File: config.mk
export PLATFORM = ihp-sg13g2
export DESIGN_NAME = data_rx_packer_flat
export DESIGN_NICKNAME = d
export VERILOG_FILES = /design/src/rtl/data_rx_packer_pkg.sv /design/src/rtl/data_rx_packer_if.sv /design/src/rtl/data_rx_packer_rx_timeout_timer.sv /design/src/rtl/data_rx_packer.sv /design/src/flat_wrapper.sv
export SDC_FILE = /design/constraint.sdc
export NUM_CORES = 1
export LEC_CHECK = 0
export BUFFER_PORTS_ARGS = -buffer_cell sg13g2_buf_4
export CORE_MARGIN = 25
export CORE_UTILIZATION = 45
export CTS_BUF_LIST = sg13g2_buf_2 sg13g2_buf_4 sg13g2_buf_8
export DETAILED_ROUTE_END_ITERATION = 8
export PLACE_DENSITY = 0.68
export SLEW_MARGIN = 20
export SYNTH_ARGS = -nofsm -noshare
export SYNTH_HDL_FRONTEND = slang
export SYNTH_SLANG_ARGS = --single-unit
File: constraint.sdc
create_clock -name Clk -period 1.3 [get_ports Clk]
set_clock_uncertainty 0.05 [all_clocks]
set_input_delay 0.13 -clock Clk [delete_from_list [all_inputs] [get_ports Clk]]
set_output_delay 0.13 -clock Clk [all_outputs]
set_load 0.05 [all_outputs]
File: src/rtl/data_rx_packer_pkg.sv
// Shared widths and state encoding for the UART byte packer and its
// transmit-side counterpart.
package data_rx_packer_pkg;

    localparam int BYTE_W         = 8;
    localparam int WORD_W         = 32;
    localparam int BYTES_PER_WORD = 4;
    localparam int BCNT_W         = $clog2(BYTES_PER_WORD);

    typedef enum logic {
        COLLECT = 1'b0,
        HOLD    = 1'b1
    } rx_state_t;

    function automatic logic [WORD_W-1:0] shift_in(
        input logic [WORD_W-1:0] word,
        input logic [BYTE_W-1:0] data
    );
        return {word[WORD_W-BYTE_W-1:0], data};
    endfunction

endpackage

File: src/rtl/data_rx_packer_if.sv
// Byte-in / word-out bus between UART RX core, packer and receive FIFO.
interface data_rx_packer_if;
    import data_rx_packer_pkg::*;

    logic [BYTE_W-1:0] RxData;
    logic              RxDataValid;
    logic              FIFOFull;
    logic [WORD_W-1:0] FIFOData;
    logic              FIFOWriteEnable;

    modport master (
        output RxData,
        output RxDataValid,
        output FIFOFull,
        input  FIFOData,
        input  FIFOWriteEnable
    );

    modport slave (
        input  RxData,
        input  RxDataValid,
        input  FIFOFull,
        output FIFOData,
        output FIFOWriteEnable
    );

endinterface

File: src/rtl/data_rx_packer_rx_timeout_timer.sv
// Inter-byte idle timer; Expired flags the cycle the idle budget runs out.
module rx_timeout_timer #(
    parameter int TIMEOUT_CYCLES = 100000,
    parameter int TIMEOUT_W      = $clog2(TIMEOUT_CYCLES)
) (
    input  logic Clk,
    input  logic Reset,
    input  logic Enable,
    input  logic Restart,
    output logic Expired
);

    logic [TIMEOUT_W-1:0] count;

    // A restart in the terminal cycle wins over expiry.
    assign Expired = Enable && !Restart &&
                     (count == TIMEOUT_W'(TIMEOUT_CYCLES - 1));

    always_ff @(posedge Clk) begin
        if (Reset || !Enable || Restart || Expired)
            count <= '0;
        else
            count <= count + TIMEOUT_W'(1);
    end

endmodule

File: src/rtl/data_rx_packer.sv
// Packs UART bytes MSB-first into 32-bit words for the command FIFO,
// with inter-byte timeout resync and a sticky overrun flag.
module data_rx_packer
    import data_rx_packer_pkg::*;
#(
    parameter int TIMEOUT_CYCLES = 100000,
    parameter int TIMEOUT_W      = $clog2(TIMEOUT_CYCLES)
) (
    input  logic              Clk,
    input  logic              Reset,
    data_rx_packer_if.slave   bus,
    input  logic              ClearErrors,
    output logic              Overrun,
    output logic              TimeoutPulse,
    output logic [BCNT_W-1:0] ByteCount
);

    rx_state_t         state, state_n;
    logic [WORD_W-1:0] word, word_n;
    logic [BCNT_W-1:0] cnt, cnt_n;
    logic              ovr, ovr_n;
    logic              tp, tp_n;
    logic              write;
    logic              expired;
    logic              tmr_en;

    assign tmr_en = (state == COLLECT) && (cnt != '0);

    rx_timeout_timer #(
        .TIMEOUT_CYCLES (TIMEOUT_CYCLES),
        .TIMEOUT_W      (TIMEOUT_W)
    ) u_timer (
        .Clk     (Clk),
        .Reset   (Reset),
        .Enable  (tmr_en),
        .Restart (bus.RxDataValid),
        .Expired (expired)
    );

    always_ff @(posedge Clk) begin
        if (Reset) begin
            state <= COLLECT;
            word  <= '0;
            cnt   <= '0;
            ovr   <= 1'b0;
            tp    <= 1'b0;
        end else begin
            state <= state_n;
            word  <= word_n;
            cnt   <= cnt_n;
            ovr   <= ovr_n;
            tp    <= tp_n;
        end
    end

    always_comb begin
        state_n = state;
        word_n  = word;
        cnt_n   = cnt;
        ovr_n   = ovr && !ClearErrors;
        tp_n    = 1'b0;
        write   = 1'b0;
        unique case (state)
            COLLECT: begin
                if (bus.RxDataValid) begin
                    word_n = shift_in(word, bus.RxData);
                    if (cnt == BCNT_W'(BYTES_PER_WORD - 1)) begin
                        cnt_n   = '0;
                        state_n = HOLD;
                    end else begin
                        cnt_n = cnt + BCNT_W'(1);
                    end
                end else if (expired) begin
                    cnt_n = '0;
                    tp_n  = 1'b1;
                end
            end
            HOLD: begin
                write = !bus.FIFOFull;
                if (!bus.FIFOFull) begin
                    state_n = COLLECT;
                    // A byte landing in the write slot opens the next word.
                    if (bus.RxDataValid) begin
                        word_n = shift_in(word, bus.RxData);
                        cnt_n  = BCNT_W'(1);
                    end
                end else if (bus.RxDataValid) begin
                    ovr_n = 1'b1;
                end
            end
            default: state_n = COLLECT;
        endcase
    end

    // A held word is abandoned, not written, when reset hits.
    assign bus.FIFOWriteEnable = write && !Reset;
    assign bus.FIFOData        = word;
    assign Overrun             = ovr;
    assign TimeoutPulse        = tp;
    assign ByteCount           = cnt;

endmodule

File: src/flat_wrapper.sv
// flat-port wrapper written by rule: the top's interface ports become plain ports
module data_rx_packer_flat import data_rx_packer_pkg::*;
#(
    parameter int TIMEOUT_CYCLES = 100000,
    parameter int TIMEOUT_W      = $clog2(TIMEOUT_CYCLES)
)
  (Clk, Reset, ClearErrors, Overrun, TimeoutPulse, ByteCount, bus_RxData, bus_RxDataValid, bus_FIFOFull, bus_FIFOData, bus_FIFOWriteEnable);
  data_rx_packer_if bus_i ();
  input  logic Clk;
  input  logic Reset;
  input  logic ClearErrors;
  output logic Overrun;
  output logic TimeoutPulse;
  output logic [BCNT_W-1:0] ByteCount;
  input wire logic [$bits(bus_i.RxData)-1:0] bus_RxData;
  input wire logic [$bits(bus_i.RxDataValid)-1:0] bus_RxDataValid;
  input wire logic [$bits(bus_i.FIFOFull)-1:0] bus_FIFOFull;
  output wire logic [$bits(bus_i.FIFOData)-1:0] bus_FIFOData;
  output wire logic [$bits(bus_i.FIFOWriteEnable)-1:0] bus_FIFOWriteEnable;
  assign bus_i.RxData = bus_RxData;
  assign bus_i.RxDataValid = bus_RxDataValid;
  assign bus_i.FIFOFull = bus_FIFOFull;
  assign bus_FIFOData = bus_i.FIFOData;
  assign bus_FIFOWriteEnable = bus_i.FIFOWriteEnable;
  data_rx_packer #(.TIMEOUT_CYCLES(TIMEOUT_CYCLES), .TIMEOUT_W(TIMEOUT_W)) u_core (.Clk(Clk), .Reset(Reset), .bus(bus_i), .ClearErrors(ClearErrors), .Overrun(Overrun), .TimeoutPulse(TimeoutPulse), .ByteCount(ByteCount));
endmodule
==> results_dict.tcl, run 1 <==
set metrics [dict create \
    status "finished clean" \
    report.final.slew_viol_count 0 \
    wl_metal3_um 3580 \
    dr.pass1.iters 4 \
    drive_gt1_share_pct 16.0 \
    hold_depth 3 \
    setup_ws_ns 0.0992 \
    boundaryPins 50 \
    reg2reg_from "u_core.u_timer.count[0]$_SDFF_PP0_" \
    synth_comb_area_leader "simple AND/OR/NAND/NOR gates" \
    path_clk_slew_ns 0.05 \
    die_h_um 149 \
    cp.required_ns 1.36 \
    setup_violations 0 \
    synthMuxAreaShare_pct 0 \
    r2r_cells 5 \
    yosysSeqAreaShare_pct 59.4 \
    final_antenna_net_count 0 \
    cp_slowest_cell "dfrbpq_1" \
    slowest_delay_ns 0.24 \
    drv_cap 0 \
    core-area_mm2 0.00934 \
    grt_max_degree 9 \
    synth_ff_type "dfrbpq_1" \
    p_per_area_mw_per_mm2 532 \
    worstSetupPathType "reg2reg" \
    grt_util_all_layers_pct 5.05 \
    die_area_mm2 0.0223 \
    routed-wl-metal4_um 76 \
    numCtsBuffers 9 \
    crit_fanout 6 \
    clock_latency_ns 0.23 \
    setup_tns_ns 0 \
    power_w 0.00310 \
    antenna_found_initial 0 \
    cts_tree "done" \
    synthTopCellsByArea "dfrbpq_1, nand2_1, a21oi_1" \
    final_nets 401 \
    r2r_end "u_core.u_timer.count[12]$_SDFF_PP0_" \
    clock-sinks 54 \
    fmax_mhz 833 \
    synth_seq_cells 54 \
    portBuffers 49 \
    diodes 0 \
    synth_xor_area_share_pct 3.91 \
    yosys.cell_types.count 27 \
    period_share_pct 92.4 \
    final_util_pct 62.5 \
    max_slew_margin_pct 93.1 \
    root_buffer "buf_4" \
    min_path_type "in2reg" \
    tightest_slew_ns 0.173 \
    dr.max_layer_used "Metal4" \
    drt_iter0_markers 72 \
    drc_errors 0 \
    fanout_violations 0 \
    p_leak_nw 249 \
    htree_num_levels 3 \
    yosys_warnings 1 \
    taps 0 \
    pre_cts_ws_ns 0.0763 \
    final.min_clock_period_ns 1.20 \
    path_cells "and4_1 > nand4_1 > o21ai_1 > buf_1 > nor2_1" \
    avgRoutedWirePerCell_um 20.3 \
    grt_pass1_vias 2019 \
    syn_area_per_cell_um2 17.2 \
    yosys.area_share.simple_pct 22.6 \
    hold_viol 0 \
    flow.area_growth_from_synthesis_pct 31.1 \
    num_rows 25 \
    cts.path.max_buffers 2 \
    synth_area_mm2 0.00445 \
    gp_congestion 0.510 \
    grt_pass1_wl_um 12600 \
    grt_overflow 0 \
    yosys.area.top_type "dfrbpq_1" \
    rsz0062_at_grt "false" \
    syn_inst 259 \
    ir_drop_mv 6.06 \
    fp.dieW_um 149 \
    hpwl_um 6190 \
    rrSetupSlack_ns 0.1 \
    critPathCaptureType "flip-flop" \
    start_kind "flip-flop" \
    hold_path.startpoint "bus_RxData[7]" \
    cp.arrival_ns 1.26 \
    netlist.area_leader.share_pct 59.4 \
    hold_end "u_core.bus.FIFOData[7]$_SDFFE_PP0P_" \
    metal2_length_um 4210 \
    post_drt_via_cell_ratio 5.11 \
    wirelength_um 7860 \
    fillerInstances 483 \
    dr_total_vias 1983 \
    synth-compound-area-share_pct 9.94 \
    start_util_pct 47.7 \
]
metal layers:
| layer | global-route usage (%) | vias to the layer above |
|---|---|---|
| Metal3 | 8.14 | 15 |
| Metal2 | 12.5 | 861 |
| Metal4 | 0 | 0 |
| Metal5 | 0 | - |
| Metal1 | - | 1107 |
power by group:
group / internal [W] / total (W) / switching (W)
Sequential: 0.00228 / 0.00229 / 0.0000174
Clock: 0.000260 / 0.000599 / 0.000339
Combinational: 0.0000800 / 0.000212 / 0.000132
Total: 0.00262 / 0.00310 / 0.000488
kinds of logic (layout without fill, tap and decap cells):
family	count (synthesis)	after routing
flip-flops	54	54
AO/OA/AOI/OAI	47	47
buffers and inverters	22	98
other	1	54
AND/OR/NAND/NOR	123	123
XOR/XNOR	12	12
worst max-delay path by stage:
stage	from	end	slack, ns	depth (start not counted)
3_5_place_dp	u_core.u_timer.count[0]$_SDFF_PP0_	u_core.u_timer.count[7]$_SDFF_PP0_	0.08	5
2_1_floorplan	u_core.ByteCount[1]$_SDFFE_PP0P_	u_core.u_timer.count[9]$_SDFF_PP0_	0.14	6
6_report	u_core.u_timer.count[0]$_SDFF_PP0_	u_core.u_timer.count[12]$_SDFF_PP0_	0.1	5
5_1_grt	u_core.u_timer.count[0]$_SDFF_PP0_	u_core.u_timer.count[7]$_SDFF_PP0_	0.01	5
4_1_cts	u_core.u_timer.count[0]$_SDFF_PP0_	u_core.u_timer.count[7]$_SDFF_PP0_	0.06	5
3_3_place_gp	u_core.u_timer.count[0]$_SDFF_PP0_	u_core.u_timer.count[8]$_SDFF_PP0_	0.15	5
placed cells by master, fill, tap and decap left out:
cell,instances
nand2_1,72
buf_4,58
dfrbpq_1,54
tiehi,54
a21oi_1,38
buf_1,23
nor2_1,17
inv_1,9
xnor2_1,9
o21ai_1,6
nand3_1,5
dlygate4sd3_1,5
nor3_1,4
nor4_1,4
nand4_1,4
or3_1,4
and2_1,3
nand2b_1,3
xor2_1,3
a221oi_1,3
or4_1,2
buf_2,2
or2_1,1
and4_1,1
and3_1,1
nor2b_1,1
nand2_2,1
buf_8,1
layout make-up:
cell class	instances	area [um2]	share of cell area, %
multi-input cells	182	1620	27.8
inverters	7	38.1	0.652
flip-flops and latches	54	2650	45.3
repair buffers	80	1000	17.1
tie cells	54	392	6.71
clock buffers	9	131	2.24
clock inverters	2	10.9	0.186
cells in the mapped netlist, drive strengths merged (4+ instances only):
| master | number |
|---|---|
| nand3 | 5 |
| nand2 | 73 |
| inv | 7 |
| dfrbpq | 54 |
| nor3 | 4 |
| o21ai | 6 |
| xnor2 | 9 |
| a21oi | 38 |
| nand4 | 4 |
| buf | 15 |
| or3 | 4 |
| nor2 | 17 |
| nor4 | 4 |
sequential cells by signal (all words and copies together) (netlist names):
register	flops
u_core.u_timer.count	17
u_core.TimeoutPulse	1
u_core.bus.FIFOData	32
u_core.state	1
u_core.Overrun	1
u_core.ByteCount	2
stage by stage:
step           cells  hold slack, ns  area [um2]
2_1_floorplan    312           0.186        4840
3_3_place_gp     370           0.233        5600
3_5_place_dp     370           0.238        5600
4_1_cts          382         0.00343        5760
5_1_grt          388          0.0103        5840
6_report         388          0.0239        5840
what timing repair did:
action / CTS / global route
endpoints found under the setup margin: 0 / 9
setup buffers: 0 / 2
hold buffers: 1 / 4
hold endpoints to repair: 2 / 4
gates resized for setup: 0 / 1
worst max-delay path, delay by kind of cell, from the launching register on:
| family | cells | cell delay [ns] |
|---|---|---|
| AOI/OAI and AO/OA | 1 | 0.18 |
| buffers and inverters | 1 | 0.17 |
| DFF | 1 | 0.24 |
| and+or+nand+nor | 3 | 0.45 |
No activity file was read; power rests on OpenSTA's default activity.
==> run 2: changes to the inputs <==
Settings changed: GPL_TIMING_DRIVEN from default to 0.
==> run 2 against run 1 <==
Worst hold slack lost 0.0098 ns. Core utilization grew 1.2 points. Combinational power is essentially flat. Global-route usage grew 0.29 points. Sequential power is essentially flat. Largest cell class unchanged. Design area grew 1.9%. Cell count grew 3.6%. First-iteration DRC count grew 40%. Flip-flop and latch count is the same. Via count grew 2.5%. Non-clock buffer count grew 14.
==> results_dict.tcl, run 2 (synthesized netlist as in run 1, its figures left out) <==
set metrics [dict create \
    critPathCaptureType "flip-flop" \
    setup_tns_ns 0 \
    slowest_delay_ns 0.24 \
    clock_latency_ns 0.23 \
    final_util_pct 63.7 \
    clock-sinks 54 \
    crit_fanout 8 \
    root_buffer "buf_4" \
    post_drt_via_cell_ratio 5.05 \
    final.min_clock_period_ns 1.23 \
    antenna_found_initial 0 \
    drc_errors 0 \
    timing.critical_path.buf_inv 3 \
    start_kind "flip-flop" \
    period_share_pct 94.7 \
    flow.area_growth_from_synthesis_pct 33.6 \
    metal2_length_um 4350 \
    taps 0 \
    final_nets 415 \
    cp.required_ns 1.37 \
    report.final.slew_viol_count 0 \
    seqPwrFrac_pct 73.7 \
    hold_end "u_core.bus.FIFOData[7]$_SDFFE_PP0P_" \
    intPower_w 0.00261 \
    reg2reg_from "u_core.state$_SDFF_PP0_" \
    largest_register_ffs 32 \
    p_switching_w 0.000498 \
    path_cells "nand2b_1 > or4_1 > o21ai_1 > buf_2 > buf_8 > buf_4 > nor2_1" \
    place_inst 373 \
    clkPwrFrac_pct 19.4 \
    r2r_end "u_core.u_timer.count[10]$_SDFF_PP0_" \
    final_cells 402 \
    hold_path.startpoint "bus_RxData[7]" \
    grt_max_degree 9 \
    final_antenna_net_count 0 \
    drv_cap 0 \
    max_slew_margin_pct 92.3 \
    cts.path.max_buffers 2 \
    start_util_pct 47.7 \
    die_area_mm2 0.0223 \
    worstSetupPathType "reg2reg" \
    crit_family "simple AND/OR/NAND/NOR gates" \
    switching_share_pct 16.0 \
    avgRoutedWirePerCell_um 21.0 \
    die_h_um 149 \
    r2r_cells 7 \
    wl_metal3_um 4010 \
    dpl_cell_area_mm2 0.00564 \
    htree_num_levels 3 \
    grt_pass1_wl_um 13100 \
    grt_util_all_layers_pct 5.33 \
    path_clk_slew_ns 0.05 \
    numCtsBuffers 9 \
    rsz0062_at_grt "false" \
    stdcell_area_mm2 0.00595 \
    portBuffers 49 \
    dr_total_vias 2032 \
    gp_congestion 0.514 \
    fanout_violations 0 \
    grt_overflow 0 \
    tightest_slew_ns 0.193 \
    p_per_area_mw_per_mm2 523 \
    num_rows 25 \
    cts_tree "done" \
    status "finished clean" \
    fmax_mhz 812 \
    cp.arrival_ns 1.30 \
    setup_violations 0 \
    final_cell_mix "nand2_1, buf_4, tiehi" \
    rrSetupSlack_ns 0.07 \
    min_path_type "in2reg" \
    core-area_mm2 0.00934 \
    drt_iter0_markers 101 \
    cp_slowest_cell "dfrbpq_1" \
    final_common_cell "nand2_1" \
    dr.pass1.iters 4 \
    wirelength_um 8430 \
    routed-wl-metal4_um 70 \
    fp.dieW_um 149 \
    drive_gt1_share_pct 18.4 \
    ir_drop_mv 14.8 \
    boundaryPins 50 \
    diodes 0 \
    hold_buffers 0 \
    grt_pass1_vias 2119 \
    p_comb_share_pct 6.9 \
    hold_viol 0 \
    hold_depth 3 \
    p_leak_nw 241 \
    hpwl_um 6570 \
]
run 2: cell types whose count changed in the layout (fill, tap and decap cells not counted), sizes merged:
cell	delta
buf	+19
dlygate4sd3	-5
run 2: power by group through the flow:
| stage | clock [W] | sequential [W] | combinational, W |
|---|---|---|---|
| 4_1_cts | 0.000629 | 0.00229 | 0.000211 |
| 3_5_place_dp | 0 | 0.00233 | 0.000209 |
| 2_1_floorplan | 0 | 0.00237 | 0.0000722 |
| 3_3_place_gp | 0 | 0.00232 | 0.000199 |
| 6_report | 0.000604 | 0.00229 | 0.000215 |
| 5_1_grt | 0.000690 | 0.00229 | 0.000236 |
run 2: area by class of cell:
class | instances | area (um2)
fill | 493 | 3390
sequential | 54 | 2650
multi-input combinational | 182 | 1630
timing repair buffer | 79 | 949
tie | 54 | 392
buffer | 15 | 142
clock buffer | 9 | 131
inverter | 7 | 38.1
clock inverter | 2 | 10.9
run 2: per-layer routing:
layer | track usage [%] | share of wire, % | vias up
Metal1 | - | - | 1136
Metal2 | 12.9 | 52 | 880
Metal3 | 8.87 | 48 | 16
Metal4 | 0 | 0.83 | 0
Metal5 | 0 | 0 | -
run 2: tightest hold or removal path: stages:
cell	delay (ns)
buf_4	0.06
nand2_1	0.03
a21oi_1	0.05
run 2: timing repair:
item	CTS	global route
setup buffers	6	13
setup endpoints to repair	12	26
gates cloned	0	0
pin swaps	1	6
resized for setup	4	9
run 2: metrics by stage:
stage | worst slack, ns | total power (W) | hold slack, ns
2_1_floorplan | 0.145 | 0.00244 | 0.186
3_3_place_gp | 0.0502 | 0.00252 | 0.238
3_5_place_dp | -0.160 | 0.00253 | 0.243
4_1_cts | 0.00287 | 0.00313 | 0.00427
5_1_grt | 0.00159 | 0.00322 | 0.00276
6_report | 0.0685 | 0.00311 | 0.0142
run 2: worst max path at each step:
stage | start | end | slack, ns | cells past startpoint
6_report | u_core.state$_SDFF_PP0_ | u_core.u_timer.count[10]$_SDFF_PP0_ | 0.07 | 7
2_1_floorplan | u_core.ByteCount[1]$_SDFFE_PP0P_ | u_core.u_timer.count[9]$_SDFF_PP0_ | 0.14 | 6
5_1_grt | u_core.state$_SDFF_PP0_ | u_core.bus.FIFOData[2]$_SDFFE_PP0P_ | 0.002 | 7
3_3_place_gp | u_core.u_timer.count[12]$_SDFF_PP0_ | u_core.u_timer.count[2]$_SDFF_PP0_ | 0.05 | 6
4_1_cts | u_core.u_timer.count[12]$_SDFF_PP0_ | u_core.u_timer.count[2]$_SDFF_PP0_ | 0.003 | 7
3_5_place_dp | u_core.u_timer.count[0]$_SDFF_PP0_ | u_core.u_timer.count[2]$_SDFF_PP0_ | -0.16 | 7
==> run 3: changes to the inputs <==
Settings changed: ABC_AREA from default to 1, PLACE_DENSITY 0.68 to 0.69.
==> run 3 against run 2 <==
Synthesized cell count rose by 0.77%. Power grew 8.4%. Worst hold slack better by 0.033 ns. Maximum frequency decreased by 7.3%. Synthesized area is 3.5% lower. Flip-flop and latch count stayed put. Global-route usage increased by 0.17 points. Via count increased by 3.1%. Sequential share of layout area down 1.1 points. Core utilization up 2.9 points. Non-clock buffer count up 9. The run now ends with negative setup slack unresolved.
==> results_dict.tcl, run 3 <==
set metrics [dict create \
    clock_latency_ns 0.23 \
    switching_share_pct 18.1 \
    post_drt_via_cell_ratio 4.97 \
    start_kind "flip-flop" \
    dr.max_layer_used "Metal4" \
    yosys.cell_types.count 19 \
    violations "negative setup slack" \
    intPower_w 0.00276 \
    fmax_mhz 753 \
    ir_drop_mv 5.30 \
    metal2_length_um 4580 \
    yosys.area_share.simple_pct 13.9 \
    wirelength_um 8590 \
    p_leak_nw 227 \
    synth_seq_cells 54 \
    die_h_um 148 \
    hold_viol 0 \
    crit_fanout 3 \
    taps 0 \
    synthTopCellsByArea "dfrbpq_1, o21ai_1, a21oi_1" \
    diodes 0 \
    routed-wl-metal4_um 230 \
    syn_inst 261 \
    gp_congestion 0.512 \
    synth-compound-area-share_pct 15.7 \
    antenna_found_initial 0 \
    grt_overflow 0 \
    cp.required_ns 1.37 \
    status "complete, but fails checks" \
    core-area_mm2 0.00916 \
    fp.dieW_um 148 \
    avgRoutedWirePerCell_um 20.4 \
    period_share_pct 102 \
    cts.path.max_buffers 2 \
    final_cells 421 \
    synth_comb_area_leader "compound AO/OA/AOI/OAI gates" \
    die_area_mm2 0.0218 \
    min_path_type "in2reg" \
    grt_pass1_wl_um 13300 \
    cts_tree "done" \
    drv_cap 0 \
    wl_metal3_um 3780 \
    place_inst 374 \
    drt_iter0_markers 114 \
    seqPwrFrac_pct 69.7 \
    grt_pass1_vias 2075 \
    synth_area_mm2 0.00430 \
    max_slew_margin_pct 91.3 \
    setup_ws_ns -0.0279 \
    p_switching_w 0.000611 \
    numCtsBuffers 9 \
    yosysSeqAreaShare_pct 61.6 \
    grt_util_all_layers_pct 5.50 \
    clock-sinks 54 \
    drive_gt1_share_pct 25.7 \
    synthMuxAreaShare_pct 0 \
    largest_register_ffs 32 \
    syn_area_per_cell_um2 16.5 \
    synthTopCellsByCount "dfrbpq_1, inv_1, o21ai_1" \
    yosys_warnings 1 \
    num_rows 25 \
    worstSetupPathType "reg2reg" \
    synth_ff_type "dfrbpq_1" \
    clkPwrFrac_pct 19.9 \
    final_cell_mix "buf_4, tiehi, inv_1" \
    p_comb_share_pct 10.5 \
    root_buffer "buf_4" \
    htree_num_levels 3 \
    grt_max_degree 9 \
    cp.arrival_ns 1.40 \
    rsz0062_at_grt "true" \
    critPathCaptureType "flip-flop" \
    final_common_cell "buf_4" \
    boundaryPins 50 \
    final_antenna_net_count 0 \
    hpwl_um 6490 \
    yosys.area.top_type "dfrbpq_1" \
    path_clk_slew_ns 0.05 \
    report.final.slew_viol_count 0 \
    final.min_clock_period_ns 1.33 \
    portBuffers 49 \
    p_per_area_mw_per_mm2 553 \
    final_nets 430 \
    flow.area_growth_from_synthesis_pct 41.9 \
    dr.pass1.iters 4 \
    setup_violations 2 \
    dr_total_vias 2094 \
    drc_errors 0 \
    holdWs_ns 0.0469 \
    netlist.area_leader.share_pct 61.6 \
    start_util_pct 46.9 \
    synth_xor_area_share_pct 0 \
    fanout_violations 0 \
    tightest_slew_ns 0.217 \
]
-- run 3: cell count changes after synthesis, moves of 4 or more --
| cell | before | now |
|---|---|---|
| nand2_1 | 72 | 10 |
| inv_1 | 7 | 54 |
| o21ai_1 | 6 | 37 |
| nor3_1 | 4 | 13 |
| xnor2_1 | 9 | 0 |
| nor2_1 | 17 | 21 |
| or3_1 | 4 | 0 |
-- run 3: final timing paths --
check / end / start / cells past startpoint / slack (ns)
worst min-delay path: u_core.bus.FIFOData[5]$_SDFFE_PP0P_ / bus_RxData[5] / 3 / 0.05
worst max register to register: u_core.ByteCount[0]$_SDFFE_PP0P_ / u_core.u_timer.count[3]$_SDFF_PP0_ / 10 / -0.03
worst max-delay path: u_core.ByteCount[0]$_SDFFE_PP0P_ / u_core.u_timer.count[3]$_SDFF_PP0_ / 10 / -0.03
worst min register to register: u_core.bus.FIFOData[28]$_SDFFE_PP0P_ / u_core.bus.FIFOData[28]$_SDFFE_PP0P_ / 2 / 0.24
-- run 3: layout make-up --
class	count	area, um2
fillers	471	3060
flip-flops and latches	54	2650
multi-input cells	141	1380
repair buffers	92	1090
tie cells	54	392
inverters	54	307
clock buffers	13	167
plain buffers	11	96.2
clock inverters	2	10.9
-- run 3: power groups by stage --
stage | Clock [W] | Sequential, W | Combinational (W)
3_3_place_gp | 0 | 0.00238 | 0.000326
4_1_cts | 0.000695 | 0.00235 | 0.000343
6_report | 0.000670 | 0.00235 | 0.000353
3_5_place_dp | 0 | 0.00238 | 0.000338
2_1_floorplan | 0 | 0.00248 | 0.0000912
5_1_grt | 0.000762 | 0.00235 | 0.000382
-- run 3: kinds of logic after synthesis --
kind of cell	Yosys count
simple gates	67
other cells	1
flops	54
compound gates	74
buf+inv	65
-- run 3: critical path, cell delays in order (launching register included) --
cell	delay (ns)
dfrbpq_1	0.19
inv_1	0.04
nor3_2	0.12
buf_1	0.09
buf_2	0.08
nand2_2	0.06
nor4_2	0.18
buf_1	0.12
o21ai_1	0.10
o21ai_1	0.13
a21oi_1	0.05
-- run 3: routing by layer --
metal	GRT usage [%]	vias to the layer above
Metal1	-	1152
Metal2	13.9	912
Metal3	8.58	30
Metal4	0.127	0
Metal5	0	-
-- run 3: repair_timing --
item	CTS	global route
setup buffers	17	20
gates resized for setup	11	31
hold buffers	1	0
pin swaps	8	17
endpoints found under the setup margin	24	43
endpoints found under the hold margin	3	0
cloned	0	0
-- run 3: stage by stage --
stage	area, um2	utilization [%]	worst slack [ns]	TNS, ns	power [W]
2_1_floorplan	4680	-	-0.0680	-0.0966	0.00257
3_3_place_gp	5400	58.9	-0.252	-2.37	0.00270
3_5_place_dp	5480	59.8	-0.330	-3.86	0.00272
4_1_cts	5830	63.6	-0.155	-1.08	0.00339
5_1_grt	6100	66.6	-0.161	-1.30	0.00350
6_report	6100	66.6	-0.0279	-0.0525	0.00337
